--- src/rtl/mem_pkg.sv ---
// Shared types and constants for the data-memory access controller.
package mem_pkg;

    localparam int unsigned DATA_W      = 32;
    localparam int unsigned WORD_BYTES  = 4;
    localparam int unsigned BYTE_LANE_W = 8;
    localparam int unsigned LANE_SEL_W  = 2;

    typedef enum logic [1:0] {
        IDLE     = 2'd0,
        ACCESS   = 2'd1,
        WR_MERGE = 2'd2,
        RESP     = 2'd3
    } state_t;

    // Request fields latched at the accept edge.
    typedef struct packed {
        logic              write;
        logic              byte_acc;
        logic              err;
        logic [DATA_W-1:0] addr;
        logic [DATA_W-1:0] wdata;
    } req_t;

endpackage

--- src/rtl/byte_lane_unit.sv ---
// Byte-lane extract (zero-extended) and merge, shared by byte loads and byte stores.
module byte_lane_unit
    import mem_pkg::*;
(
    input  logic [DATA_W-1:0]      word,
    input  logic [LANE_SEL_W-1:0]  lane,
    input  logic [BYTE_LANE_W-1:0] data,
    output logic [DATA_W-1:0]      extracted,
    output logic [DATA_W-1:0]      merged
);

    // Lane 0 is bits [7:0] (little-endian).
    always_comb begin
        extracted = '0;
        merged    = word;
        for (int i = 0; i < WORD_BYTES; i++) begin
            if (lane == LANE_SEL_W'(i)) begin
                extracted = DATA_W'(word[i*BYTE_LANE_W +: BYTE_LANE_W]);
                merged[i*BYTE_LANE_W +: BYTE_LANE_W] = data;
            end
        end
    end

endmodule

--- src/rtl/mem_access_ctrl.sv ---
// Load/store controller for a word-addressed data memory with byte RMW and error rejection.
module mem_access_ctrl
    import mem_pkg::*;
#(
    parameter int unsigned DEPTH = 128,
    parameter int unsigned WIDTH = 32
) (
    input  logic             clk,
    input  logic             reset,
    input  logic             req_valid,
    output logic             req_ready,
    input  logic             req_write,
    input  logic             req_byte,
    input  logic [WIDTH-1:0] req_addr,
    input  logic [WIDTH-1:0] req_wdata,
    output logic             rsp_valid,
    input  logic             rsp_ready,
    output logic [WIDTH-1:0] rsp_rdata,
    output logic             rsp_err,
    output logic [WIDTH-1:0] mem_a,
    output logic [WIDTH-1:0] mem_wd,
    output logic             mem_we,
    input  logic [WIDTH-1:0] mem_rd
);

    state_t            state;
    req_t              req_q;
    logic [DATA_W-1:0] merge_q;
    logic [DATA_W-1:0] lane_word;
    logic [DATA_W-1:0] lane_ext;
    logic [DATA_W-1:0] lane_merged;
    logic              req_err_c;

    assign req_err_c = ({2'b00, req_addr[DATA_W-1:2]} >= DEPTH) ||
                       (!req_byte && (req_addr[1:0] != 2'b00));

    byte_lane_unit u_lane (
        .word      (lane_word),
        .lane      (req_q.addr[LANE_SEL_W-1:0]),
        .data      (req_q.wdata[BYTE_LANE_W-1:0]),
        .extracted (lane_ext),
        .merged    (lane_merged)
    );

    // Memory port; write enable is masked by reset so an in-flight merge write is dropped.
    always_comb begin
        mem_a     = '0;
        mem_wd    = '0;
        mem_we    = 1'b0;
        lane_word = mem_rd;
        case (state)
            ACCESS: begin
                mem_a = {req_q.addr[DATA_W-1:2], 2'b00};
                if (!req_q.err && req_q.write && !req_q.byte_acc) begin
                    mem_wd = req_q.wdata;
                    mem_we = !reset;
                end
            end
            WR_MERGE: begin
                lane_word = merge_q;
                mem_a     = {req_q.addr[DATA_W-1:2], 2'b00};
                mem_wd    = lane_merged;
                mem_we    = !reset;
            end
            default: ;
        endcase
    end

    always_ff @(posedge clk) begin
        if (reset) begin
            state     <= IDLE;
            req_q     <= '0;
            merge_q   <= '0;
            req_ready <= 1'b1;
            rsp_valid <= 1'b0;
            rsp_rdata <= '0;
            rsp_err   <= 1'b0;
        end else begin
            case (state)
                IDLE: begin
                    if (req_valid) begin
                        req_q.write    <= req_write;
                        req_q.byte_acc <= req_byte;
                        req_q.err      <= req_err_c;
                        req_q.addr     <= req_addr;
                        req_q.wdata    <= req_wdata;
                        req_ready      <= 1'b0;
                        state          <= ACCESS;
                    end
                end
                ACCESS: begin
                    if (req_q.err) begin
                        rsp_err   <= 1'b1;
                        rsp_rdata <= '0;
                        rsp_valid <= 1'b1;
                        state     <= RESP;
                    end else if (req_q.write && req_q.byte_acc) begin
                        merge_q <= mem_rd;
                        state   <= WR_MERGE;
                    end else begin
                        rsp_err   <= 1'b0;
                        rsp_rdata <= req_q.write    ? '0 :
                                     req_q.byte_acc ? lane_ext : mem_rd;
                        rsp_valid <= 1'b1;
                        state     <= RESP;
                    end
                end
                WR_MERGE: begin
                    rsp_err   <= 1'b0;
                    rsp_rdata <= '0;
                    rsp_valid <= 1'b1;
                    state     <= RESP;
                end
                RESP: begin
                    if (rsp_ready) begin
                        rsp_valid <= 1'b0;
                        rsp_err   <= 1'b0;
                        rsp_rdata <= '0;
                        req_ready <= 1'b1;
                        state     <= IDLE;
                    end
                end
                default: state <= IDLE;
            endcase
        end
    end

endmodule

--- config.mk ---
export PLATFORM = ihp-sg13g2
export DESIGN_NAME = mem_access_ctrl
export DESIGN_NICKNAME = d
export VERILOG_FILES = /design/src/rtl/mem_pkg.sv /design/src/rtl/byte_lane_unit.sv /design/src/rtl/mem_access_ctrl.sv
export SDC_FILE = /design/constraint.sdc
export NUM_CORES = 1
export LEC_CHECK = 0
export ABC_CLOCK_PERIOD_IN_PS = 2560
export BUFFER_PORTS_ARGS = -buffer_cell sg13g2_buf_2
export CORE_MARGIN = 20
export CORE_UTILIZATION = 59
export CTS_CLUSTER_DIAMETER = 60
export CTS_CLUSTER_SIZE = 5
export DETAILED_ROUTE_END_ITERATION = 6
export GPL_ROUTABILITY_DRIVEN = 0
export GPL_TIMING_DRIVEN = 1
export HOLD_SLACK_MARGIN = 0.03
export PLACE_DENSITY = 0.88
export SLEW_MARGIN = 20
export SYNTH_ARGS = -nofsm -noshare
export SYNTH_HDL_FRONTEND = slang
export SYNTH_SLANG_ARGS = --single-unit
--- constraint.sdc ---
create_clock -name clk -period 2.56 [get_ports clk]
set_input_delay 0 -clock clk [delete_from_list [all_inputs] [get_ports clk]]
set_output_delay 0 -clock clk [all_outputs]
set_load 0.05 [all_outputs]
# == Yosys cells after proc, flatten, opt, wreduce, memory -nomap -nowiden ==
# Cells that the tools add are included.
# W data, S select, Z words.
# word_totals
regBits,136
input_bits,102
out_inout_bits,100
elab_cells,77
# classes
magnitude_cmp,1
eq_ne,9
muxes,35
bitwise_logic,1
n_reduce_logical,20
# ops
op,count
$mux W32,8
$pmux W32 S3,1
$mux W8,8
$pmux W32 S2,1
$ge A30 B8 Y1 const B,1
$mux W1,10
$reduce_and A3 Y1,3
$eq A2 B2 Y1 const B,4
$pmux W2 S4,1
$pmux W1 S3,2
$eq A2 B1 Y1 const B,2
$logic_and A1 B1 Y1,4
$logic_not A1 Y1,4
$logic_not A2 Y1,2
$mux W2,2
$ne A2 B2 Y1 const B,2
$pmux W1 S2,2
$reduce_and A2 Y1,2
$reduce_bool A2 Y1,2
$ne A3 B3 Y1 const B,1
$reduce_bool A3 Y1,1
$reduce_or A2 Y1,1
$logic_or A1 B1 Y1,1
$not A1 Y1,1

# == Longest topological paths before layout ==
# Gate-level depths: netlist of run 1.
# depth
depth_word,11
ltp_mapped,8
mapped_depth_nobuf,5

# == Cells and area by module ==
# Synthesis of run 1 repeated with hierarchy kept, for this count alone.
# hier_totals
cells_unflattened,882
area_unflattened_um2,14435.3
# by_module_without_submodules
module,instances,cells_each,area_per_inst_um2,seq_area_each_um2
mem_access_ctrl,1,809,13219.7,6662.5
byte_lane_unit,1,73,1215.6,0.0

# == Worst setup path before layout of run 1 ==
# No wires, ideal clock.
# synth_timing
kind,flip-flop to output port
startpoint,reg state[1]
endpoint,out mem_wd[0]
t_arrival_ns,1.207
required_time_ns,2.560
slack_ns,1.353
stages_incl_launch_ff,8
n_path_buf,2
cell_sequence,dfrbpq_1 buf_16 nand2b_2 nor3_2 and2_1 buf_8 a21oi_2 o21ai_1
# synth_between
elab_chain_cells,4
word_cells_on_any_way,5
cone_classes,eq/ne (2); mux (3)
# synth_lines
item,line_no,text
from (decl),mem_access_ctrl.sv:26,state_t state;
from (signal assigned),mem_access_ctrl.sv:71,state <= IDLE;
from (signal assigned),mem_access_ctrl.sv:88,state <= ACCESS;
from (signal assigned),mem_access_ctrl.sv:96,state <= RESP;
$eq A2 B2 Y1,mem_access_ctrl.sv:51,case (state)
$mux W32,mem_access_ctrl.sv:51,
$mux W8,byte_lane_unit.sv:17,if (lane == LANE_SEL_W'(i)) begin
$pmux W32 S2 (*),mem_access_ctrl.sv:51,
to (decl),mem_access_ctrl.sv:21,"output logic [WIDTH-1:0] mem_wd,"
# Every way passes the cells marked *; elsewhere a longest branch is shown, timed or not.

# == Final worst setup path of run 1 ==
# layout_timing
startpoint,reg state[0]
endpoint,reg req_q[62] (netlist bit)
# layout_between
elab_chain_cells,2
# layout_lines
item,line_no,text
$logic_not A2 Y1,mem_access_ctrl.sv:79,case (state)
$reduce_and A2 Y1 (no line),-,
to (decl),mem_access_ctrl.sv:27,req_t req_q;
# Every way passes these cells.
# A chain may end at the register's enable or synchronous reset.

==> results of run 1 <==
-- flip-flops by register name (all words and copies together), names as in the netlist --
name and count:
req_ready 1, req_q 67, rsp_rdata 32, merge_q 32, state 2, rsp_err 1
rsp_valid 1
-- kinds of logic after synthesis --
| family | count (synthesis) | share of synthesized area, % |
|---|---|---|
| AO/OA/AOI/OAI | 233 | 16.69 |
| buffers and inverters | 113 | 9.139 |
| multiplexers | 19 | 3.254 |
| AND/OR/NAND/NOR | 361 | 22.04 |
| flip-flops | 136 | 48.78 |
| other | 2 | 0.1063 |
-- synthesized netlist by cell type (all sizes together) --
master / count
a21oi: 144
nand2: 266
nand2b: 6
o21ai: 46
mux4: 5
or2: 1
nor3: 2
and2: 33
nand3: 2
dfrbpq: 136
nor2b: 7
nor2: 10
inv: 39
tielo: 1
nand3b: 25
tiehi: 1
a22oi: 34
mux2: 14
a21o: 2
a221oi: 7
nand4: 1
buf: 74
nor4: 8
-- per-layer routing --
metal   share of wire (%)  vias up  global-route usage [%]
Metal1                  -     3899                       -
Metal2                 51     4107                   42.00
Metal3                 38      572                   20.06
Metal4                 10        6                   1.572
Metal5               0.16        -                       0
-- through the flow --
step | std cells | setup WS, ns | total power [mW] | utilization, % | area [sq um]
after floorplan | 1000 | 1.353 | 3.601 | - | 14650
after global placement | 1214 | 0.9960 | 3.760 | 71.85 | 16070
after detailed placement | 1214 | 0.8751 | 3.778 | 71.85 | 16070
after CTS | 1378 | 0.5724 | 6.504 | 86.59 | 19360
after global routing | 1378 | 0.3017 | 6.755 | 86.59 | 19360
final | 1378 | 0.4310 | 6.587 | 86.59 | 19360
-- area by class of cell --
cell class                      instances  area [sq um]
Clock buffer                           49          1504
Clock inverter                          8         43.55
Fill cell                             693          2999
Inverter                               39         212.3
Multi-Input combinational cell        613          5735
Sequential cell                       136          6662
Tie cell                              138          1002
Timing Repair Buffer                  395          4202
-- cell usage in the layout, fill, tap and decap left out, types with 22 or more instances in the layout --
cell and count:
a21oi_1 133, a22oi_1 34, and2_1 33, buf_1 87, buf_2 201, buf_8 33
dfrbpq_1 136, dlygate4sd3_1 107, inv_1 47, nand2_1 244, nand2_2 22, nand3b_1 25
o21ai_1 46, tiehi 136
-- worst register-to-register path: cells and delay by family (launching register included) --
family	cells	stage delay, ns
flip-flops	1	0.20
AND/OR/NAND/NOR	3	0.58
AO/OA/AOI/OAI	1	0.08
buffers and inverters	5	1.15
-- power by group --
part	switching [mW]	internal (mW)
clock network	0.810	1.86
logic	0.507	0.323
registers	0.0524	3.03
-- final timing paths --
check / end / slack [ns] / depth (start not counted)
worst max-delay path: req_q[62] / 0.43 / 9
worst min-delay path: req_q[34] / 0.18 / 4
worst max register to register: req_q[62] / 0.43 / 9
worst min register to register: rsp_rdata[9] / 0.29 / 2
-- what timing repair did --
item / CTS / global route
hold buffers: 107 / 0
endpoints found under the hold margin: 135 / 0
endpoints found under the setup margin: 0 / 0
setup buffers: 0 / 0
==> qor.yml, run 1 <==
logic_synthesis:
  ys_seq_elements: 136
  netlist_area_sq_um: 13660
  syn-mean-instance-area_sq_um: 15.81
  yosys-top-cells-area: "dfrbpq_1, nand2_1, a21oi_1, o21ai_1, a22oi_1"
  ys_types: 34
  yosysTopAreaCellShare_pct: 48.78
  yosysSeqAreaShare_pct: 48.78
  syn-instance-count: 864
  yosysWarnings: 1
  synth_largest_area_cell: "dfrbpq_1"
sta:
  finalCritPeriodShare_pct: 83.16
  rsz0062_at_grt: "false"
  hold_ws_ns: 0.1800
  slew_violations: 0
  max_freq_ghz: 0.4697
  period_needed_ns: 2.129
  tightest_slew_ns: 0.4078
  relSlewSlack_pct: 83.74
  hold_viol: 0
  setup_viol: 0
  fin_setup_tns_ns: 0
  fanout_violations: 1
  skew_ns: 0.009657
drt:
  via_count: 8584
  routed-wl-metal4_microns: 4238
  drc_errors: 0
  wl_metal3_microns: 16080
  drtPass1Iterations: 5
  totalWireLength_microns: 42010
  antenna_left: 0
  vias_per_cell: 6.229
  wl_metal2_microns: 21630
  wire_per_inst_microns: 30.49
  drt-initial-drc-count: 868
global_route:
  grt_pass1_wl_microns: 62510
  grt_start_max_net_pins: 17
  grt_usage_pct: 15.21
  antenna_found_initial: 0
  grt_overflow: 0
  grt_pass1_vias: 8235
outcome:
  violations: "max-fanout violations"
  status: "complete, but fails checks"
floorplan:
  die_h_microns: 192.2
  die_area_sq_um: 36930
  die_w_microns: 192.2
  coreArea_sq_um: 22360
  num_tap_cells: 0
  initial_core_util_pct: 61.09
  ios: 202
  rows: 39
worst_setup_path:
  path_common_cell: "buf_1"
  cp_slowest_cell: "dlygate4sd3_1"
  path_class: "reg -> reg"
  cp_top_family: "buffers and inverters"
  slowest_delay_ns: 0.39
  worstPathRequired_ns: 2.81
  path_max_fanout: 8
  path_buf_inv: 5
  start_kind: "flop"
  end_kind: "flop"
  worstReg2RegStart: "state[0]"
  critical_path.cell_chain: "buf_1, nand2b_1, nor2_1, buf_1, buf_1, buf_1, nand2_1, a21oi_1, dlygate4sd3_1"
  worstPathArrival_ns: 2.38
  crit_path_start: "state[0]"
job:
  drv_cap: 0
layout:
  nets: 1474
  drive_above_1_share_pct: 21.12
  areaGrowthSynthToFinish_pct: 41.73
  antennaDiodeCount: 0
clocking:
  tritoncts: "built"
  clk_latency_ns: 0.37
  cts_resized: 0
  cts_buffers: 49
  h-tree-depth: 5
  cts-root-buf: "buf_8"
  cts_buffer_depth: 3
  clk_pin_slew_ns: 0.03
  clock-sinks: 136
place:
  hpwl_microns: 26890
  portBuffers: 199
hold_path:
  hp-start: "req_addr[2]"
  hold_class: "in -> reg"
power:
  p_per_area_nw_per_um2: 340.2
  peakVddDrop_mv: 4.983
  p_leak_nw: 373.6
Note: power is estimated with default switching activity, not from simulation.
==> run 2: changes to the inputs <==
- ABC_CLOCK_PERIOD_IN_PS: 2560 -> 1950
- CORE_UTILIZATION: 59 -> 49
- PLACE_DENSITY: 0.88 -> 0.78
- clock period: 2.56 -> 1.95 ns (I/O delays scaled with it)
==> run 2 against run 1 <==
  * The run still ends with max-fanout violations unresolved
  * Clock power grew 30%
  * Largest power group unchanged
  * Worst hold slack better by 0.0018 ns
  * Register-to-register slack got worse by 0.27 ns
  * Critical path depth unchanged
  * Core utilization fell by 15 points
  * Sequential power is 31% higher
  * Via count down 8.2%
  * Non-clock buffer count rose by 4
  * Count of clock-buffer cells in the layout did not move
  * Sequential share of layout area is essentially flat
  * Final area about the same
  * Die area is 16% higher
  * Highest routed layer unchanged
==> qor.yml, run 2 (same netlist as run 1, synthesis figures left out) <==
sta:
  finalCritPeriodShare_pct: 91.55
  slew_violations: 0
  max_freq_ghz: 0.5602
  skew_ns: 0.006946
  relSlewSlack_pct: 87.90
  fanout_violations: 1
  period_needed_ns: 1.785
  tightest_slew_ns: 0.3034
  rsz0062_at_grt: "false"
  setup_viol: 0
  fin_setup_tns_ns: 0
  hold_viol: 0
drt:
  antenna_left: 0
  vias_per_cell: 5.702
  drc_errors: 0
  routed-wl-metal4_microns: 2075
  totalWireLength_microns: 38100
  drtPass1Iterations: 5
  wire_per_inst_microns: 27.57
  wl_metal3_microns: 15720
  wl_metal2_microns: 20270
  via_count: 7880
  drt-initial-drc-count: 478
worst_setup_path:
  path_buf_inv: 5
  end_kind: "flop"
  r2r_end: "req_q[60]"
  crit_path_start: "state[0]"
  path_max_fanout: 8
  cp_slowest_cell: "dlygate4sd3_1"
  critical_path.cell_chain: "buf_1, nand2b_1, nor2_1, buf_2, buf_2, buf_1, nand2_1, a21oi_1, dlygate4sd3_1"
  cp_top_family: "buffers and inverters"
  worstRegToRegCells: 9
  worstReg2RegStart: "state[0]"
  worstPathRequired_ns: 2.20
  slowest_delay_ns: 0.37
  start_kind: "flop"
  ff2ff_setup_slack_ns: 0.16
  worstPathArrival_ns: 2.04
  path_class: "reg -> reg"
layout:
  top_regs: "req_q (67), merge_q (32), rsp_rdata (32)"
  largest-register: "req_q"
  n_fill_cell: 1219
  antennaDiodeCount: 0
  nets: 1478
  final_cell_mix: "nand2_1, buf_2, dfrbpq_1, tiehi, a21oi_1"
  largest_reg_flops: 67
  stdcell_count: 1382
  regArea_sq_um: 6662
  drive_above_1_share_pct: 21.20
  final_common_cell: "nand2_1"
  multiInputGateArea_sq_um: 5735
  areaGrowthSynthToFinish_pct: 41.77
global_route:
  grt_start_max_net_pins: 17
  grt_pass1_wl_microns: 56440
  grt_pass1_vias: 7823
  grt_usage_pct: 11.78
  grt_overflow: 0
  antenna_found_initial: 0
floorplan:
  die_h_microns: 207.0
  initial_core_util_pct: 50.46
  num_tap_cells: 0
  ios: 202
  die_area_sq_um: 42840
  coreArea_sq_um: 27070
  die_w_microns: 207.0
  rows: 43
hold_path:
  hold_depth: 4
  hold_class: "in -> reg"
  hp-start: "req_wdata[10]"
  min_to: "req_q[10]"
place:
  hpwl_microns: 27680
  portBuffers: 199
  dp_cells: 1221
power:
  p_leak_nw: 635.2
  p_per_area_nw_per_um2: 443.4
  peakVddDrop_mv: 9.186
clocking:
  clock-sinks: 136
  tritoncts: "built"
  cts-root-buf: "buf_8"
  h-tree-depth: 5
  clk_pin_slew_ns: 0.02
  postCtsSetupBuffers: 0
  cts_buffers: 49
  clk_latency_ns: 0.37
  cts_buffer_depth: 3
outcome:
  status: "complete, but fails checks"
  violations: "max-fanout violations"
job:
  drv_cap: 0
run 2: metal layers:
metal | share of wire (%) | track usage (%) | vias to the layer above
Metal3 | 41 | 17.11 | 291
Metal4 | 5.4 | 0.8395 | 10
Metal1 | - | - | 3904
Metal5 | 0.10 | 0 | -
Metal2 | 53 | 30.84 | 3675
run 2: power breakdown:
part / switching [mW] / total [mW] / internal, mW
Sequential: 0.0616 / 4.05 / 3.98
Clock: 1.04 / 3.48 / 2.44
Combinational: 0.634 / 1.06 / 0.426
Total: 1.74 / 8.59 / 6.85
run 2: final cells by class:
| type | count | area share [%] |
|---|---|---|
| Clock buffer | 49 | 7.767 |
| Sequential cell | 136 | 34.40 |
| Tie cell | 138 | 5.171 |
| Timing Repair Buffer | 399 | 21.73 |
| Multi-Input combinational cell | 613 | 29.61 |
| Clock inverter | 8 | 0.2248 |
| Inverter | 39 | 1.096 |
run 2: metrics by stage:
step | worst slack [ns] | power [mW] | hold WS (ns) | util, % | area (sq um)
2_1_floorplan | 0.7426 | 4.728 | 0.09887 | - | 14650
3_3_place_gp | 0.5936 | 4.956 | 0.1702 | 59.54 | 16120
3_5_place_dp | 0.4842 | 4.976 | 0.1753 | 59.54 | 16120
4_1_cts | 0.1514 | 8.567 | 0.1579 | 71.53 | 19370
5_1_grt | 0.04471 | 8.836 | 0.1581 | 71.54 | 19370
6_report | 0.1648 | 8.588 | 0.1818 | 71.54 | 19370
run 2: timing repair:
| item | CTS | global route |
|---|---|---|
| hold endpoints to repair | 135 | 0 |
| gates resized for setup | 0 | 1 |
| endpoints found under the setup margin | 0 | 2 |
| hold buffers | 104 | 0 |
run 2: worst max path at each step:
stage          slack, ns        end  cells past startpoint
4_1_cts             0.15  req_q[61]                      9
5_1_grt             0.04  req_q[60]                      9
6_report            0.16  req_q[60]                      9
3_3_place_gp        0.59  req_q[32]                      8
2_1_floorplan       0.74  mem_wd[0]                      7
3_5_place_dp        0.48  req_q[38]                      8
run 2: worst register-to-register path, stage by stage (launching register included):
cell	delay (ns)
dfrbpq_1	0.19
buf_1	0.15
nand2b_1	0.15
nor2_1	0.13
buf_2	0.18
buf_2	0.15
buf_1	0.19
nand2_1	0.09
a21oi_1	0.06
dlygate4sd3_1	0.37
==> run 3: changes to the inputs <==
- CORE_UTILIZATION: 49 -> 50
- SETUP_SLACK_MARGIN: default -> 0.5
- SYNTH_HIERARCHICAL: default -> 1
==> run 3 against run 2 <==
  * Synthesized area grew 5.7%
  * Sequential power barely moved
  * Synthesized cell count rose by 2.1%
  * Via count up 6.7%
  * Cell count increased by 5.9%
  * Die area is 2.9% higher
  * Critical endpoint is now mem_we
  * Largest cell class unchanged
  * Fmax grew 11%
  * Wire length is 9.8% higher
  * Register-to-register slack better by 0.36 ns
  * The run still ends with max-fanout violations unresolved
  * First-iteration DRC count grew 9.2%
  * Worst setup slack improved by 0.17 ns
  * Largest power group unchanged
==> qor.yml, run 3 <==
sta:
  tightest_slew_ns: 0.2695
  max_freq_ghz: 0.6199
  fanout_violations: 1
  slew_violations: 0
  finalCritPeriodShare_pct: 82.73
  relSlewSlack_pct: 89.25
  skew_ns: 0.02017
  rsz0062_at_grt: "true"
  period_needed_ns: 1.613
  hold_viol: 0
  setup_viol: 0
  fin_setup_tns_ns: 0
  fin_ws_ns: 0.3367
outcome:
  status: "complete, but fails checks"
  violations: "max-fanout violations"
worst_setup_path:
  path_max_fanout: 3
  cp_slowest_cell: "dfrbpq_2"
  r2r_end: "req_q[1]"
  ff2ff_setup_slack_ns: 0.52
  path_class: "reg -> out"
  slowest_delay_ns: 0.19
  worstPathArrival_ns: 1.61
  end_kind: "output port"
  worstReg2RegStart: "state[1]"
  worstRegToRegCells: 8
  critical_path.cell_chain: "buf_8, nor2_2, nand3_1, buf_1, buf_1, buf_2, buf_2, buf_1, o21ai_1, and2_2, buf_8"
  start_kind: "flop"
  path_common_cell: "buf_1"
  worstPathRequired_ns: 1.95
logic_synthesis:
  yosysWarnings: 4
  yosysSeqAreaShare_pct: 46.15
  synth_ff_type: "dfrbpq_1"
  ys_seq_elements: 136
  synth_largest_area_cell: "dfrbpq_1"
  syn-instance-count: 882
  synthTopCellsByCount: "nand2_1, dfrbpq_1, a21oi_1"
  ys_types: 32
  yosys-top-cells-area: "dfrbpq_1, nand2_1, a21oi_1, mux2_1, and2_1"
  yosys.cell_count.top_type: "nand2_1"
  syn-mean-instance-area_sq_um: 16.37
  netlist_area_sq_um: 14440
  yosysTopAreaCellShare_pct: 46.15
global_route:
  grt_pass1_wl_microns: 59930
  grt_overflow: 0
  grt_start_max_net_pins: 17
  grt_pass1_vias: 8077
  grt_usage_pct: 11.97
  antenna_found_initial: 0
drt:
  drtPass1Iterations: 5
  drc_errors: 0
  totalWireLength_microns: 41850
  wl_metal2_microns: 21650
  vias_per_cell: 5.742
  routed-wl-metal4_microns: 3252
  drt-initial-drc-count: 522
  via_count: 8406
  wl_metal3_microns: 16900
  antenna_left: 0
  wire_per_inst_microns: 28.58
floorplan:
  die_w_microns: 209.9
  num_tap_cells: 0
  die_area_sq_um: 44060
  die_h_microns: 209.9
  coreArea_sq_um: 28180
  initial_core_util_pct: 51.22
  ios: 202
  rows: 44
clocking:
  clk_latency_ns: 0.38
  clk_pin_slew_ns: 0.03
  tritoncts: "built"
  clock-sinks: 136
  cts_buffers: 49
  cts-root-buf: "buf_8"
  h-tree-depth: 5
  cts_buffer_depth: 3
power:
  total_power_mw: 8.976
  peakVddDrop_mv: 5.801
  p_leak_nw: 637.8
  p_per_area_nw_per_um2: 415.0
hold_path:
  hold_depth: 4
  hp-start: "req_wdata[8]"
  hold_class: "in -> reg"
  min_to: "req_q[8]"
layout:
  final_common_cell: "nand2_1"
  drive_above_1_share_pct: 24.52
  antennaDiodeCount: 0
  largest_reg_flops: 67
  final_cell_mix: "nand2_1, buf_2, tiehi, a21oi_1, dfrbpq_1"
  nets: 1560
  areaGrowthSynthToFinish_pct: 49.82
  top_regs: "req_q (67), merge_q (32), rsp_rdata (32)"
  stdcell_count: 1464
  largest-register: "req_q"
place:
  hpwl_microns: 27660
  place_ws_ns: 0.5035
  dp_cells: 1239
  portBuffers: 199
job:
  drv_cap: 0
-- run 3: changes by cell type after synthesis, sizes merged, moves of 23 or more --
cell and delta:
a21o +30, and2 +30, mux2 +50, buf +24
a22oi -33, nand3b -23, nor2b +30, inv -37
nand2 -32
-- run 3: where the power goes --
group | switching [mW] | internal, mW
Combinational | 0.765 | 0.677
Sequential | 0.0711 | 3.98
Clock | 1.04 | 2.44
Total | 1.88 | 7.10
-- run 3: metrics by stage --
stage               hold slack (ns)  util, %  area, sq um
finish                       0.1744    76.74        21630
global route                 0.1493    76.74        21630
CTS                          0.1537    74.31        20940
detailed placement           0.1742    59.88        16870
global placement             0.1747    59.85        16870
floorplan                    0.1058        -        15590
-- run 3: cell families after synthesis --
group	Yosys count	synth area share, %
muxes	72	10.16
AOI/OAI and AO/OA	204	13.71
and+or+nand+nor	367	21.13
DFF	136	46.15
other	3	0.1508
buffers and inverters	100	8.698
-- run 3: final cells by class --
type                       count  area [sq um]
sequential                   136          6670
fill                        1046          6554
clock inverter                 8         43.55
inverter                       2         10.89
timing repair buffer         464          5694
tie                          162          1176
clock buffer                  49          1504
multi-input combinational    643          6530
-- run 3: worst max-delay path by stage --
stage,startpoint,cells past startpoint,end
after floorplan,state[1],9,rsp_rdata[0]
after global placement,state[0],7,req_q[17]
after detailed placement,state[0],7,rsp_rdata[5]
after CTS,state[0],9,mem_wd[29]
after global routing,state[1],11,mem_we
final,state[1],11,mem_we
-- run 3: critical path: cells and delay by family (launching register included) --
family	cells	cell delay [ns]
AOI/OAI and AO/OA	1	0.14
buffers and inverters	7	0.57
DFF	1	0.19
and+or+nand+nor	3	0.34
-- run 3: metal layers --
| layer | track usage (%) | part of all wire [%] |
|---|---|---|
| Metal5 | 0 | 0.11 |
| Metal3 | 17.19 | 40 |
| Metal2 | 31.66 | 52 |
| Metal4 | 0.7814 | 7.8 |
-- run 3: what timing repair did --
item / 4_1_cts / 5_1_grt
hold buffers: 106 / 0
gates resized for setup: 100 / 72
endpoints found under the setup margin: 52 / 161
setup buffers: 28 / 34
pin swaps: 4 / 4
hold endpoints to repair: 136 / 0
